**src/rtl/eth_rx_if.sv**
```systemverilog
// Byte-stream handshake between PHY byte source / payload consumer and eth_frame_rx.
interface eth_rx_if;
    logic       start;
    logic [7:0] in_data;
    logic       in_vld;
    logic       ready;
    logic [7:0] out_data;
    logic       out_vld;
    logic       out_last;
    logic       done;
    logic [2:0] err_code;
    logic       frame_drop;

    modport master (
        output start, in_data, in_vld,
        input  ready, out_data, out_vld, out_last, done, err_code, frame_drop
    );
    modport slave (
        input  start, in_data, in_vld,
        output ready, out_data, out_vld, out_last, done, err_code, frame_drop
    );
endinterface

```
**src/rtl/eth_frame_rx.sv**
```systemverilog
// Ethernet-style frame receiver: preamble/SFD, dest MAC filter, length, payload stream, LRC FCS, gap timeout.
// Define ETH_RX_BCAST_EN to also accept the all-FF broadcast destination.
module eth_frame_rx #(
    parameter logic [47:0] DEST_MAC_ADDR = 48'h00_0a_95_9d_68_16,
    parameter int          PREAMBLE_LEN  = 7,
    parameter int          FCS_LEN       = 4,
    parameter int          MAX_PAYLOAD   = 1500,
    parameter int          GAP_TIMEOUT   = 16
) (
    input  logic     clk,
    input  logic     rst_n,
    eth_rx_if.slave  bus
);
`ifdef ETH_RX_BCAST_EN
    localparam logic BCAST = 1'b1;
`else
    localparam logic BCAST = 1'b0;
`endif

    typedef enum logic [3:0] {
        S_IDLE, S_PRE, S_SFD, S_DST, S_SRC, S_LEN, S_PAY, S_FCS, S_REPORT
    } state_t;

    state_t      state;
    logic [3:0]  cnt;
    logic [15:0] len;
    logic [15:0] pcnt;
    logic [15:0] gap_cnt;
    logic [7:0]  lrc;
    logic        own_ok;
    logic        bc_ok;

    wire [7:0]  b         = bus.in_data;
    wire [7:0]  dest_byte = 8'(DEST_MAC_ADDR >> {cnt, 3'b000});
    // Unicast and broadcast are tracked separately so a frame must match one of them on every byte.
    wire        own_n     = own_ok && (b == dest_byte);
    wire        bc_n      = bc_ok && BCAST && (b == 8'hFF);
    wire [15:0] len_n     = {b, len[7:0]};
    wire [7:0]  fcs_exp   = ~lrc + 8'd1;
    wire        active    = (state != S_IDLE) && (state != S_REPORT);
    wire        gap_exp   = (GAP_TIMEOUT != 0) && active && !bus.in_vld &&
                            (gap_cnt == 16'(GAP_TIMEOUT - 1));

    always_ff @(posedge clk or negedge rst_n) begin
        if (!rst_n) begin
            state          <= S_IDLE;
            cnt            <= '0;
            len            <= '0;
            pcnt           <= '0;
            gap_cnt        <= '0;
            lrc            <= '0;
            own_ok         <= 1'b0;
            bc_ok          <= 1'b0;
            bus.ready      <= 1'b1;
            bus.out_data   <= '0;
            bus.out_vld    <= 1'b0;
            bus.out_last   <= 1'b0;
            bus.done       <= 1'b0;
            bus.err_code   <= '0;
            bus.frame_drop <= 1'b0;
        end else begin
            bus.out_vld    <= 1'b0;
            bus.out_last   <= 1'b0;
            bus.done       <= 1'b0;
            bus.frame_drop <= 1'b0;
            if (bus.in_vld)  gap_cnt <= '0;
            else if (active) gap_cnt <= gap_cnt + 16'd1;

            case (state)
                S_IDLE: begin
                    cnt     <= '0;
                    lrc     <= '0;
                    pcnt    <= '0;
                    gap_cnt <= '0;
                    if (bus.start && bus.in_vld) begin
                        bus.ready <= 1'b0;
                        if (b != 8'hAA) begin
                            state <= S_REPORT; bus.done <= 1'b1; bus.err_code <= 3'd1;
                        end else if (PREAMBLE_LEN == 1) begin
                            state <= S_SFD;
                        end else begin
                            state <= S_PRE;
                            cnt   <= 4'd1;
                        end
                    end
                end
                S_PRE: if (bus.in_vld) begin
                    if (b != 8'hAA) begin
                        state <= S_REPORT; bus.done <= 1'b1; bus.err_code <= 3'd1;
                    end else if (cnt == 4'(PREAMBLE_LEN - 1)) begin
                        state <= S_SFD;
                    end else begin
                        cnt <= cnt + 4'd1;
                    end
                end
                S_SFD: if (bus.in_vld) begin
                    if (b == 8'hAB) begin
                        state  <= S_DST;
                        cnt    <= '0;
                        own_ok <= 1'b1;
                        bc_ok  <= 1'b1;
                    end else begin
                        state <= S_REPORT; bus.done <= 1'b1; bus.err_code <= 3'd2;
                    end
                end
                S_DST: if (bus.in_vld) begin
                    lrc <= lrc + b;
                    if (!own_n && !bc_n) begin
                        bus.frame_drop <= 1'b1;
                        bus.ready      <= 1'b1;
                        state          <= S_IDLE;
                    end else begin
                        own_ok <= own_n;
                        bc_ok  <= bc_n;
                        if (cnt == 4'd5) begin
                            state <= S_SRC;
                            cnt   <= '0;
                        end else begin
                            cnt <= cnt + 4'd1;
                        end
                    end
                end
                S_SRC: if (bus.in_vld) begin
                    lrc <= lrc + b;
                    if (cnt == 4'd5) begin
                        state <= S_LEN;
                        cnt   <= '0;
                    end else begin
                        cnt <= cnt + 4'd1;
                    end
                end
                S_LEN: if (bus.in_vld) begin
                    lrc <= lrc + b;
                    if (cnt == 4'd0) begin
                        len[7:0] <= b;
                        cnt      <= 4'd1;
                    end else begin
                        len  <= len_n;
                        pcnt <= '0;
                        if (len_n == 16'd0 || len_n > 16'(MAX_PAYLOAD)) begin
                            state <= S_REPORT; bus.done <= 1'b1; bus.err_code <= 3'd3;
                        end else begin
                            state <= S_PAY;
                        end
                    end
                end
                S_PAY: if (bus.in_vld) begin
                    lrc          <= lrc + b;
                    bus.out_data <= b;
                    bus.out_vld  <= 1'b1;
                    if (pcnt == len - 16'd1) begin
                        bus.out_last <= 1'b1;
                        state        <= S_FCS;
                        cnt          <= '0;
                    end else begin
                        pcnt <= pcnt + 16'd1;
                    end
                end
                S_FCS: if (bus.in_vld) begin
                    if (b != fcs_exp) begin
                        state <= S_REPORT; bus.done <= 1'b1; bus.err_code <= 3'd4;
                    end else if (cnt == 4'(FCS_LEN - 1)) begin
                        state <= S_REPORT; bus.done <= 1'b1; bus.err_code <= 3'd0;
                    end else begin
                        cnt <= cnt + 4'd1;
                    end
                end
                S_REPORT: begin
                    bus.err_code <= '0;
                    bus.ready    <= 1'b1;
                    state        <= S_IDLE;
                end
                default: state <= S_IDLE;
            endcase

            // gap_exp implies no byte this cycle, so it never competes with a byte error
            if (gap_exp) begin
                state <= S_REPORT; bus.done <= 1'b1; bus.err_code <= 3'd5;
            end
        end
    end
endmodule

```
**src/flat_wrapper.sv**
```systemverilog
// flat-port wrapper written by rule: the top's interface ports become plain ports
module eth_frame_rx_flat 
#(
    parameter logic [47:0] DEST_MAC_ADDR = 48'h00_0a_95_9d_68_16,
    parameter int          PREAMBLE_LEN  = 7,
    parameter int          FCS_LEN       = 4,
    parameter int          MAX_PAYLOAD   = 1500,
    parameter int          GAP_TIMEOUT   = 16
)
  (clk, rst_n, bus_start, bus_in_data, bus_in_vld, bus_ready, bus_out_data, bus_out_vld, bus_out_last, bus_done, bus_err_code, bus_frame_drop);
  eth_rx_if bus_i ();
  input  logic clk;
  input  logic rst_n;
  input wire logic [$bits(bus_i.start)-1:0] bus_start;
  input wire logic [$bits(bus_i.in_data)-1:0] bus_in_data;
  input wire logic [$bits(bus_i.in_vld)-1:0] bus_in_vld;
  output wire logic [$bits(bus_i.ready)-1:0] bus_ready;
  output wire logic [$bits(bus_i.out_data)-1:0] bus_out_data;
  output wire logic [$bits(bus_i.out_vld)-1:0] bus_out_vld;
  output wire logic [$bits(bus_i.out_last)-1:0] bus_out_last;
  output wire logic [$bits(bus_i.done)-1:0] bus_done;
  output wire logic [$bits(bus_i.err_code)-1:0] bus_err_code;
  output wire logic [$bits(bus_i.frame_drop)-1:0] bus_frame_drop;
  assign bus_i.start = bus_start;
  assign bus_i.in_data = bus_in_data;
  assign bus_i.in_vld = bus_in_vld;
  assign bus_ready = bus_i.ready;
  assign bus_out_data = bus_i.out_data;
  assign bus_out_vld = bus_i.out_vld;
  assign bus_out_last = bus_i.out_last;
  assign bus_done = bus_i.done;
  assign bus_err_code = bus_i.err_code;
  assign bus_frame_drop = bus_i.frame_drop;
  eth_frame_rx #(.DEST_MAC_ADDR(DEST_MAC_ADDR), .PREAMBLE_LEN(PREAMBLE_LEN), .FCS_LEN(FCS_LEN), .MAX_PAYLOAD(MAX_PAYLOAD), .GAP_TIMEOUT(GAP_TIMEOUT)) u_core (.clk(clk), .rst_n(rst_n), .bus(bus_i));
endmodule
```
**config.mk**
```make
export PLATFORM = ihp-sg13g2
export DESIGN_NAME = eth_frame_rx_flat
export DESIGN_NICKNAME = d
export VERILOG_FILES = /design/src/rtl/eth_rx_if.sv /design/src/rtl/eth_frame_rx.sv /design/src/flat_wrapper.sv
export SDC_FILE = /design/constraint.sdc
export NUM_CORES = 1
export LEC_CHECK = 0
export ABC_AREA = 1
export BUFFER_PORTS_ARGS = -buffer_cell sg13g2_buf_2
export CORE_MARGIN = 20
export CORE_UTILIZATION = 55
export DETAILED_ROUTE_END_ITERATION = 7
export GPL_ROUTABILITY_DRIVEN = 0
export GPL_TIMING_DRIVEN = 1
export PLACE_DENSITY = 0.75
export SETUP_SLACK_MARGIN = 0.02
export SLEW_MARGIN = 20
export SYNTH_ARGS = -nofsm -noshare
export SYNTH_HDL_FRONTEND = slang
export SYNTH_SLANG_ARGS = --single-unit
```
**constraint.sdc**
```tcl
create_clock -name clk -period 2.3 [get_ports clk]
set_clock_uncertainty 0.1 [all_clocks]
set_input_delay 0.115 -clock clk [delete_from_list [all_inputs] [get_ports clk]]
set_output_delay 0.115 -clock clk [all_outputs]
set_load 0.02 [all_outputs]
```
==> results of run 1 <==
==> synth_stat cells <==
cell / number
inv_1: 90
nor3_2: 4
nand2_2: 14
mux2_1: 2
nand4_1: 10
nand3b_1: 2
o21ai_1: 53
nor2b_1: 4
nor2_1: 95
buf_8: 1
buf_4: 2
buf_2: 2
buf_1: 13
xnor2_1: 26
and3_1: 1
inv_2: 3
nand2b_1: 11
xor2_1: 6
a22oi_1: 4
nor3_1: 40
nand2_1: 135
nor2_2: 8
nor2b_2: 1
nand3_1: 50
dfrbpq_1: 81
and2_1: 5
nor4_1: 7
a21o_1: 1
a21oi_1: 37
==> registers in the layout, summed over array words and instances, names as in the netlist, 3 cells and up <==
register and count:
u_core.state 4, u_core.bus.out_data 8, u_core.cnt 4, u_core.lrc 8, u_core.pcnt 16, u_core.bus.err_code 3
u_core.gap_cnt 16, u_core.len 16
==> how the worst min path moves through the flow <==
| stage | cells after the start | startpoint | endpoint |
|---|---|---|---|
| detailed placement | 2 | u_core.lrc[7]$_DFFE_PN0P_ | u_core.lrc[7]$_DFFE_PN0P_ |
| global route | 3 | bus_in_data[1] | u_core.bus.out_data[1]$_DFFE_PN0P_ |
| finish | 3 | bus_in_data[1] | u_core.bus.out_data[1]$_DFFE_PN0P_ |
| global placement | 2 | u_core.pcnt[5]$_DFFE_PN0P_ | u_core.pcnt[5]$_DFFE_PN0P_ |
| floorplan | 0 | rst_n | u_core.bus.done$_DFF_PN0_ |
| CTS | 3 | bus_in_data[6] | u_core.bus.out_data[6]$_DFFE_PN0P_ |
==> repair_timing <==
item | CTS | global route
hold buffers | 7 | 1
endpoints found under the hold margin | 13 | 1
resized for setup | 0 | 11
setup endpoints to repair | 0 | 25
setup buffers | 0 | 13
==> power by group <==
part	switching (mW)	internal, mW
clock network	0.392	0.544
registers	0.0543	2.05
logic	0.460	0.258
total	0.907	2.85
==> worst max-delay path: stages (launching register included) <==
cell and delay [ns]:
dfrbpq_2 0.20, nor2_2 0.09, nand3_1 0.13, nor3_2 0.14
nand3_1 0.13, buf_4 0.11, nor3_2 0.08, nand3_1 0.16
nand2_1 0.08, nand2_1 0.05, nand2_1 0.04, nand3_1 0.10
nor2b_2 0.07, nand2_1 0.06, a21oi_1 0.07, nand3_1 0.12
buf_2 0.14, buf_2 0.12, nand3_1 0.06, nand2_1 0.05
==> cell type report <==
cell class	count	area, um2	area share [%]
Clock buffer	17	392	3.79
Multi-Input combinational cell	516	4600	44.5
Clock inverter	15	81.6	0.789
Timing Repair Buffer	86	782	7.56
Sequential cell	81	3980	38.4
Inverter	93	512	4.95
==> layer usage <==
| metal | up-vias | wire [um] | global-route usage [%] |
|---|---|---|---|
| Metal5 | - | 0 | 0 |
| Metal4 | 0 | 612 | 0.144 |
| Metal3 | 115 | 7040 | 12.7 |
| Metal2 | 2129 | 9060 | 20.8 |
| Metal1 | 2525 | - | - |
==> kinds of logic (layout without fill, tap and decap cells) <==
logic type,count (synthesis),after routing,share of synthesized area (%)
DFF,81,81,43.0
xor gates and xnor gates,32,32,5.03
and+or+nand+nor,387,387,34.8
AOI/OAI and AO/OA,95,95,9.46
muxes,2,2,0.393
buffers and inverters,111,211,7.34
==> run summary, run 1 <==
Status: complete, but fails checks
Failing checks: max-fanout violations
# Taps: 0
Seq/Total Area, Yosys: 43.0%
Critical path type: register to register
Hold WS: 0.0429 ns
CP endpoint kind: register
R2R Path Start: u_core.len[1]$_DFFE_PN0P_
Final Hold Viols: 0
Final Core Density: 64.2%
Arrival time at the worst endpoint: 2.33 ns
Row cnt: 33
First drt pass iteration count: 4
Post-route setup slack: 0.0872 ns
CTS Buf Count: 17
Worst Path Required: 2.42 ns
Total congestion overflow: 0
Unrepaired setup endpoints after global routing: true
Filler cells: 862
H-tree levels: 4
Initial antenna violation count: 0
Max-fanout violation count: 1
Largest net degree at the start of global routing: 17
Setup violators final: 0
Reg2reg path depth: 19
Synth area leader: dfrbpq_1
P_leak: 406 nW
Max-Cap Viols: 0
Reg-to-Reg End: u_core.pcnt[2]$_DFFE_PN0P_
DR WL/cell: 20.7 um
Place WS: 0.0386 ns
Gr usage total: 8.15%
Root Buffer: buf_4
Clock transition at the registers of the reported paths: 0.03 ns
I/O Buffers: 27
Routed via count: 4769
Sink Count: 81
Final TNS setup: 0 ns
Min Tclk post-route: 2.21 ns
Nets: 807
Hold Crit Class: input port to register
Die W: 170 um
Worst Setup SP: u_core.len[1]$_DFFE_PN0P_
DRT iter0 DRCs: 288
Most frequent cells in the layout: 133 x nand2_1, 105 x inv_1, 94 x nor2_1
Critical path endpoint: u_core.pcnt[2]$_DFFE_PN0P_
Max_slew headroom: 86.4%
Main area contributors after synthesis: dfrbpq_1 43%, nand2_1 11%, nor2_1 7.5%
Crit-path max FO: 8
Worst ir drop on vdd: 3010 uV
Synth Net Count: 720
Die ar.: 28700 um2
Vias per cell: 5.90
Antenna Nets Post-Route: 0
Pwr dens: 363 nW/um2
Die span in y: 170 um
Synth cell types: 29
Number of global-route vias before repair: 4671
Worst-skew pair later-pin latency: 0.34 ns
Initial core utilization: 57.3%
CTS tree: done
Wire length of the first global-routing pass: 27700 um
R2r setup slk: 0.09 ns
Core Area: 16100 um2
Number of synthesized register bits: 81
Syn avg cell area: 13.0 um2
Dpl cell area: 9600 um2
Tcrit/Tclk final: 96.2%
Synthesized instance count: 708
Crit path launch type: register
Synth warnings: 1
Final Total Pwr: 3.75 mW
Share of post-route cells with drive strength above 1: 11.0%
Residual DRC: 0
Layout area overhead: 12.1%
Mapped cell area: 9230 um2
Top-area cell type share of the netlist area: 43.0%
Max Freq: 452 MHz
Top Ports: 28
Post-route insts no fill: 808
Detail Placement HPWL: 13000 um
Commonest non-fill, non-tap cell in the layout: nand2_1
Measured slew at the worst slew-check pin: 0.340 ns
Placed Instances: 755
Diodes inserted: 0
Fin area: 10300 um2
Final Slew Violations: 0
Longest Clk Path Bufs: 2
Routed wire length: 16700 um
Power figures use the tool's default switching activity.
==> run 2: changes to the inputs <==
- PLACE_DENSITY: 0.75 -> not set
- PLACE_DENSITY_LB_ADDON: not set -> 0.25
==> run 2 against run 1 <==
- the run still ends with max-fanout violations unresolved
- power is essentially flat
- largest power group unchanged
- critical path depth shrank 3
- global-route usage shrank 0.18 points
- critical path type unchanged
- register-to-register slack is essentially flat
- highest routed layer is now Metal5
- clock-buffer cell count is the same
- clock power is essentially flat
- fmax shrank 0.11%
- sequential share of layout area shrank 0.19 points
- first-iteration DRC count grew 3.8%
- wire length shrank 1.3%
- die area is the same
- flip-flop and latch count is the same
==> run summary, run 2 (synthesis results as in run 1) <==
Root Buffer: buf_4
Die span in y: 170 um
Row cnt: 33
Final Total Pwr: 3.75 mW
Max-fanout violation count: 1
Total congestion overflow: 0
Die W: 170 um
DR WL/cell: 20.5 um
Crit path launch type: register
Largest net degree at the start of global routing: 17
Share of post-route cells with drive strength above 1: 13.2%
Routed via count: 4888
Hold endpoint: u_core.len[10]$_DFFE_PN0P_
Layout area overhead: 12.6%
Vias per cell: 6.06
Core Area: 16100 um2
Reg2reg path depth: 16
Max-Cap Viols: 0
Commonest non-fill, non-tap cell in the layout: nand2_1
Worst hold start: bus_in_data[2]
Antenna Nets Post-Route: 0
Wire length of the first global-routing pass: 27200 um
Initial core utilization: 57.3%
R2r setup slk: 0.08 ns
Reg-to-Reg End: u_core.pcnt[1]$_DFFE_PN0P_
Fin area: 10400 um2
Measured slew at the worst slew-check pin: 0.359 ns
Biggest registers after layout: u_core.gap_cnt x16, u_core.len x16, u_core.pcnt x16
CTS tree: done
Nets: 805
# Taps: 0
Worst-skew pair later-pin latency: 0.34 ns
R2R Path Start: u_core.len[1]$_DFFE_PN0P_
Routed wire length: 16500 um
I/O Buffers: 27
Critical path type: register to register
Failing checks: max-fanout violations
Diodes inserted: 0
Max Freq: 451 MHz
Dpl cell area: 9600 um2
Tcrit/Tclk final: 96.3%
Residual DRC: 0
Unrepaired setup endpoints after global routing: true
CP endpoint kind: register
Setup violators final: 0
DRT iter0 DRCs: 299
Hold Crit Class: input port to register
Top Ports: 28
Arrival time at the worst endpoint: 2.33 ns
Longest Clk Path Bufs: 2
Max_slew headroom: 85.7%
Final TNS setup: 0 ns
Most frequent cells in the layout: 118 x nand2_1, 105 x inv_1, 92 x nor2_1
First drt pass iteration count: 5
Die ar.: 28700 um2
Pwr dens: 361 nW/um2
Number of global-route vias before repair: 4730
Crit-path max FO: 8
Worst Path Required: 2.41 ns
Min Tclk post-route: 2.22 ns
Detail Placement HPWL: 12700 um
Status: complete, but fails checks
Clock transition at the registers of the reported paths: 0.04 ns
Final Hold Viols: 0
Worst ir drop on vdd: 3820 uV
Gr usage total: 7.96%
Sink Count: 81
CTS Buf Count: 17
Initial antenna violation count: 0
P_leak: 406 nW
WHS Path Cells: 3
H-tree levels: 4
Final Slew Violations: 0
run 2: cell count changes in the layout (fill, tap and decap cells not counted), moves of 2 or more:
cell	previous run	this run
buf_1	45	43
nand2_1	133	118
nand2_2	16	31
nor2_1	94	92
nor2_2	9	11
run 2: worst max-delay path by stage:
| stage | start | endpoint | slack [ns] | depth (start not counted) |
|---|---|---|---|---|
| 2_1_floorplan | u_core.len[0]$_DFFE_PN0P_ | u_core.pcnt[14]$_DFFE_PN0P_ | 0.40 | 20 |
| 3_3_place_gp | u_core.len[0]$_DFFE_PN0P_ | u_core.pcnt[15]$_DFFE_PN0P_ | 0.19 | 18 |
| 3_5_place_dp | u_core.len[0]$_DFFE_PN0P_ | u_core.pcnt[13]$_DFFE_PN0P_ | 0.07 | 18 |
| 4_1_cts | u_core.len[0]$_DFFE_PN0P_ | u_core.pcnt[13]$_DFFE_PN0P_ | 0.06 | 18 |
| 5_1_grt | u_core.len[1]$_DFFE_PN0P_ | u_core.pcnt[1]$_DFFE_PN0P_ | -0.06 | 19 |
| 6_report | u_core.len[1]$_DFFE_PN0P_ | u_core.pcnt[1]$_DFFE_PN0P_ | 0.08 | 16 |
run 2: what timing repair did:
action	CTS	global route
endpoints found under the setup margin	0	25
endpoints found under the hold margin	14	0
setup buffers	0	14
resized for setup	0	29
hold buffers	7	0
run 2: layout make-up:
type,instances,area [um2]
clock buffers,17,392
clock inverters,15,81.6
fillers,853,5720
multi-input cells,516,4660
repair buffers,84,769
flip-flops and latches,81,3980
inverters,93,512
run 2: power by group:
part,switching (mW),internal (mW),total [mW]
clock network,0.391,0.544,0.935
registers,0.0531,2.05,2.10
logic,0.456,0.263,0.719
total,0.900,2.85,3.75
run 2: critical path: stages, from the launching register on:
cell and delay, ns:
dfrbpq_2 0.20, nor2_2 0.08, nand3_1 0.13, nor3_2 0.13
nand3_1 0.17, nor3_2 0.14, nand3_1 0.14, buf_1 0.11
o21ai_1 0.11, nand2_1 0.08, xnor2_1 0.11, and2_1 0.11
nand3_1 0.18, nand2_2 0.11, buf_8 0.11, nand2_2 0.05
nand2_1 0.04
run 2: per-layer routing:
layer	routed length (um)	share of wire [%]	track usage, %
Metal2	8880	54	20.2
Metal3	6850	42	12.2
Metal4	754	4.6	0.385
Metal5	13	0.079	0
run 2: metrics by stage:
step,hold slack [ns],utilization [%],instances,setup WS [ns]
3_5_place_dp,0.192,59.6,753,0.0667
4_1_cts,0.0123,63.3,792,0.0555
2_1_floorplan,0.112,-,708,0.401
5_1_grt,0.0341,64.5,806,-0.0618
3_3_place_gp,0.189,59.6,753,0.187
6_report,0.0235,64.5,806,0.0849
==> run 3: changes to the inputs <==
- clock period: 2.3 -> 2.64 ns (I/O delays scaled with it)
==> run 3 against run 2 <==
- the run still ends with max-fanout violations unresolved
- critical path depth is 2 lower
- worst setup slack gained 0.15 ns
- clock-buffer cell count did not move
- clock power is 13% lower
- non-clock buffer count decreased by 18
- die area is the same
- via count down 3.0%
- worst hold slack worse by 0.0041 ns
- flip-flop and latch count unchanged
- critical endpoint is now u_core.pcnt[3]$_DFFE_PN0P_
==> run summary, run 3 (synthesis results as in run 1) <==
Root Buffer: buf_4
Place WS: 0.222 ns
Sequential Power Share: 56.7%
Initial antenna violation count: 0
Tcrit/Tclk final: 91.2%
Pwr dens: 318 nW/um2
Routed via count: 4739
Clk pwr share: 25.1%
# Taps: 0
P_leak: 421 nW
Share of post-route cells with drive strength above 1: 9.52%
Vias per cell: 6.01
Die ar.: 28700 um2
Critical-path cell list: nor2_2 -> nand4_1 -> nor3_2 -> nand4_1 -> nor3_2 -> nand3_1 -> nor2_1 -> xnor2_1 -> and2_1 -> nand3_1 -> buf_1 -> buf_1 -> nand3_1 -> nand2_1
CP max stage delay: 0.22 ns
Final TNS setup: 0 ns
Routed wire length: 16100 um
Antenna Nets Post-Route: 0
Worst ir drop on vdd: 6440 uV
Layout area overhead: 9.64%
Setup violators final: 0
Gate power share: 18.2%
Sw frac: 23.8%
Critical-path top delay cell: nand3_1
CTS-repair resized insts: 0
Core Area: 16100 um2
CTS tree: done
Crit-path max FO: 8
Min Tclk post-route: 2.41 ns
Top Ports: 28
Post-route setup slack: 0.231 ns
Failing checks: max-fanout violations
Die W: 170 um
Max Freq: 415 MHz
Total congestion overflow: 0
Wire length of the first global-routing pass: 26900 um
Row cnt: 33
Biggest registers after layout: u_core.gap_cnt x16, u_core.len x16, u_core.pcnt x16
Initial core utilization: 57.3%
DR WL/cell: 20.4 um
Number of global-route vias before repair: 4565
Sw Pwr: 0.765 mW
Residual DRC: 0
Worst-skew pair later-pin latency: 0.33 ns
Max-Cap Viols: 0
Diodes inserted: 0
Crit-path most repeated cell: nand3_1
Most frequent cells in the layout: 135 x nand2_1, 105 x inv_1, 95 x nor2_1
Largest net degree at the start of global routing: 17
Status: complete, but fails checks
Worst Path Required: 2.75 ns
Die span in y: 170 um
First drt pass iteration count: 4
Longest Clk Path Bufs: 2
H-tree levels: 4
Final Hold Viols: 0
Crit path launch type: register
Unrepaired setup endpoints after global routing: false
Internal: 2.46 mW
Final Total Pwr: 3.22 mW
Gr usage total: 7.89%
Final Slew Violations: 0
DRT iter0 DRCs: 320
Hold Crit Class: input port to register
Nets: 787
Critical path type: register to register
Sink Count: 81
Clock transition at the registers of the reported paths: 0.04 ns
Commonest non-fill, non-tap cell in the layout: nand2_1
Measured slew at the worst slew-check pin: 0.375 ns
Max_slew headroom: 85.1%
Max-fanout violation count: 1
CP endpoint kind: register
Arrival time at the worst endpoint: 2.52 ns
CTS Buf Count: 17
I/O Buffers: 27
Detail Placement HPWL: 12700 um
-- run 3: cell count changes in the layout (fill, tap and decap cells not counted), moves of 4 or more --
cell and delta:
nand2_1 +17, nand2_2 -17, buf_1 -10, buf_2 -4
dfrbpq_1 +4, dfrbpq_2 -4
-- run 3: through the flow --
step                      util (%)  cells  hold WS (ns)  cell area [um2]
after floorplan                  -    708         0.129             9230
after CTS                     62.7    787      0.000186            10100
after global routing          62.8    788        0.0103            10100
after global placement        59.3    750         0.188             9550
final                         62.8    788        0.0194            10100
after detailed placement      59.3    750         0.188             9550
-- run 3: power groups by stage --
stage / Combinational (mW) / Sequential (mW) / Clock, mW
after floorplan: 0.421 / 1.84 / 0
after global placement: 0.559 / 1.84 / 0
after detailed placement: 0.573 / 1.85 / 0
after CTS: 0.582 / 1.83 / 0.826
after global routing: 0.656 / 1.83 / 0.878
final: 0.585 / 1.83 / 0.809
-- run 3: cell type report --
class / count / area, um2
fillers: 862 / 5990
multi-input cells: 516 / 4580
flip-flops and latches: 81 / 3970
repair buffers: 66 / 581
inverters: 93 / 512
clock buffers: 17 / 392
clock inverters: 15 / 81.6
-- run 3: routing by layer --
layer	wire length (um)	GRT usage [%]	up-vias	part of all wire, %
Metal5	16	0	-	0.10
Metal4	620	0.144	2	3.9
Metal3	6560	11.6	130	41
Metal2	8870	21.1	2107	55
Metal1	-	-	2500	-
-- run 3: worst max-delay path, delay by kind of cell, from the launching register on --
family | cells | cell delay [ns]
simple gates | 11 | 1.54
flops | 1 | 0.21
xor+xnor | 1 | 0.11
buf+inv | 2 | 0.32
-- run 3: repair_timing --
| item | in CTS | in global routing |
|---|---|---|
| endpoints found under the setup margin | 0 | 16 |
| hold endpoints to repair | 17 | 0 |
| setup buffers | 0 | 1 |
| hold buffers | 5 | 0 |
-- run 3: worst paths after layout --
| path | from | to | slack, ns | cells after the start |
|---|---|---|---|---|
| min in group asynchronous | rst_n | u_core.gap_cnt[8]$_DFFE_PN0P_ | 0.31 | 2 |
| worst max register to register | u_core.len[0]$_DFFE_PN0P_ | u_core.pcnt[3]$_DFFE_PN0P_ | 0.23 | 14 |
| worst min-delay path | bus_in_data[7] | u_core.bus.out_data[7]$_DFFE_PN0P_ | 0.02 | 3 |
| worst max-delay path | u_core.len[0]$_DFFE_PN0P_ | u_core.pcnt[3]$_DFFE_PN0P_ | 0.23 | 14 |
| worst min register to register | u_core.bus.err_code[0]$_DFFE_PN0P_ | u_core.bus.err_code[0]$_DFFE_PN0P_ | 0.20 | 2 |
| max in group asynchronous | rst_n | u_core.len[12]$_DFFE_PN0P_ | 1.40 | 5 |
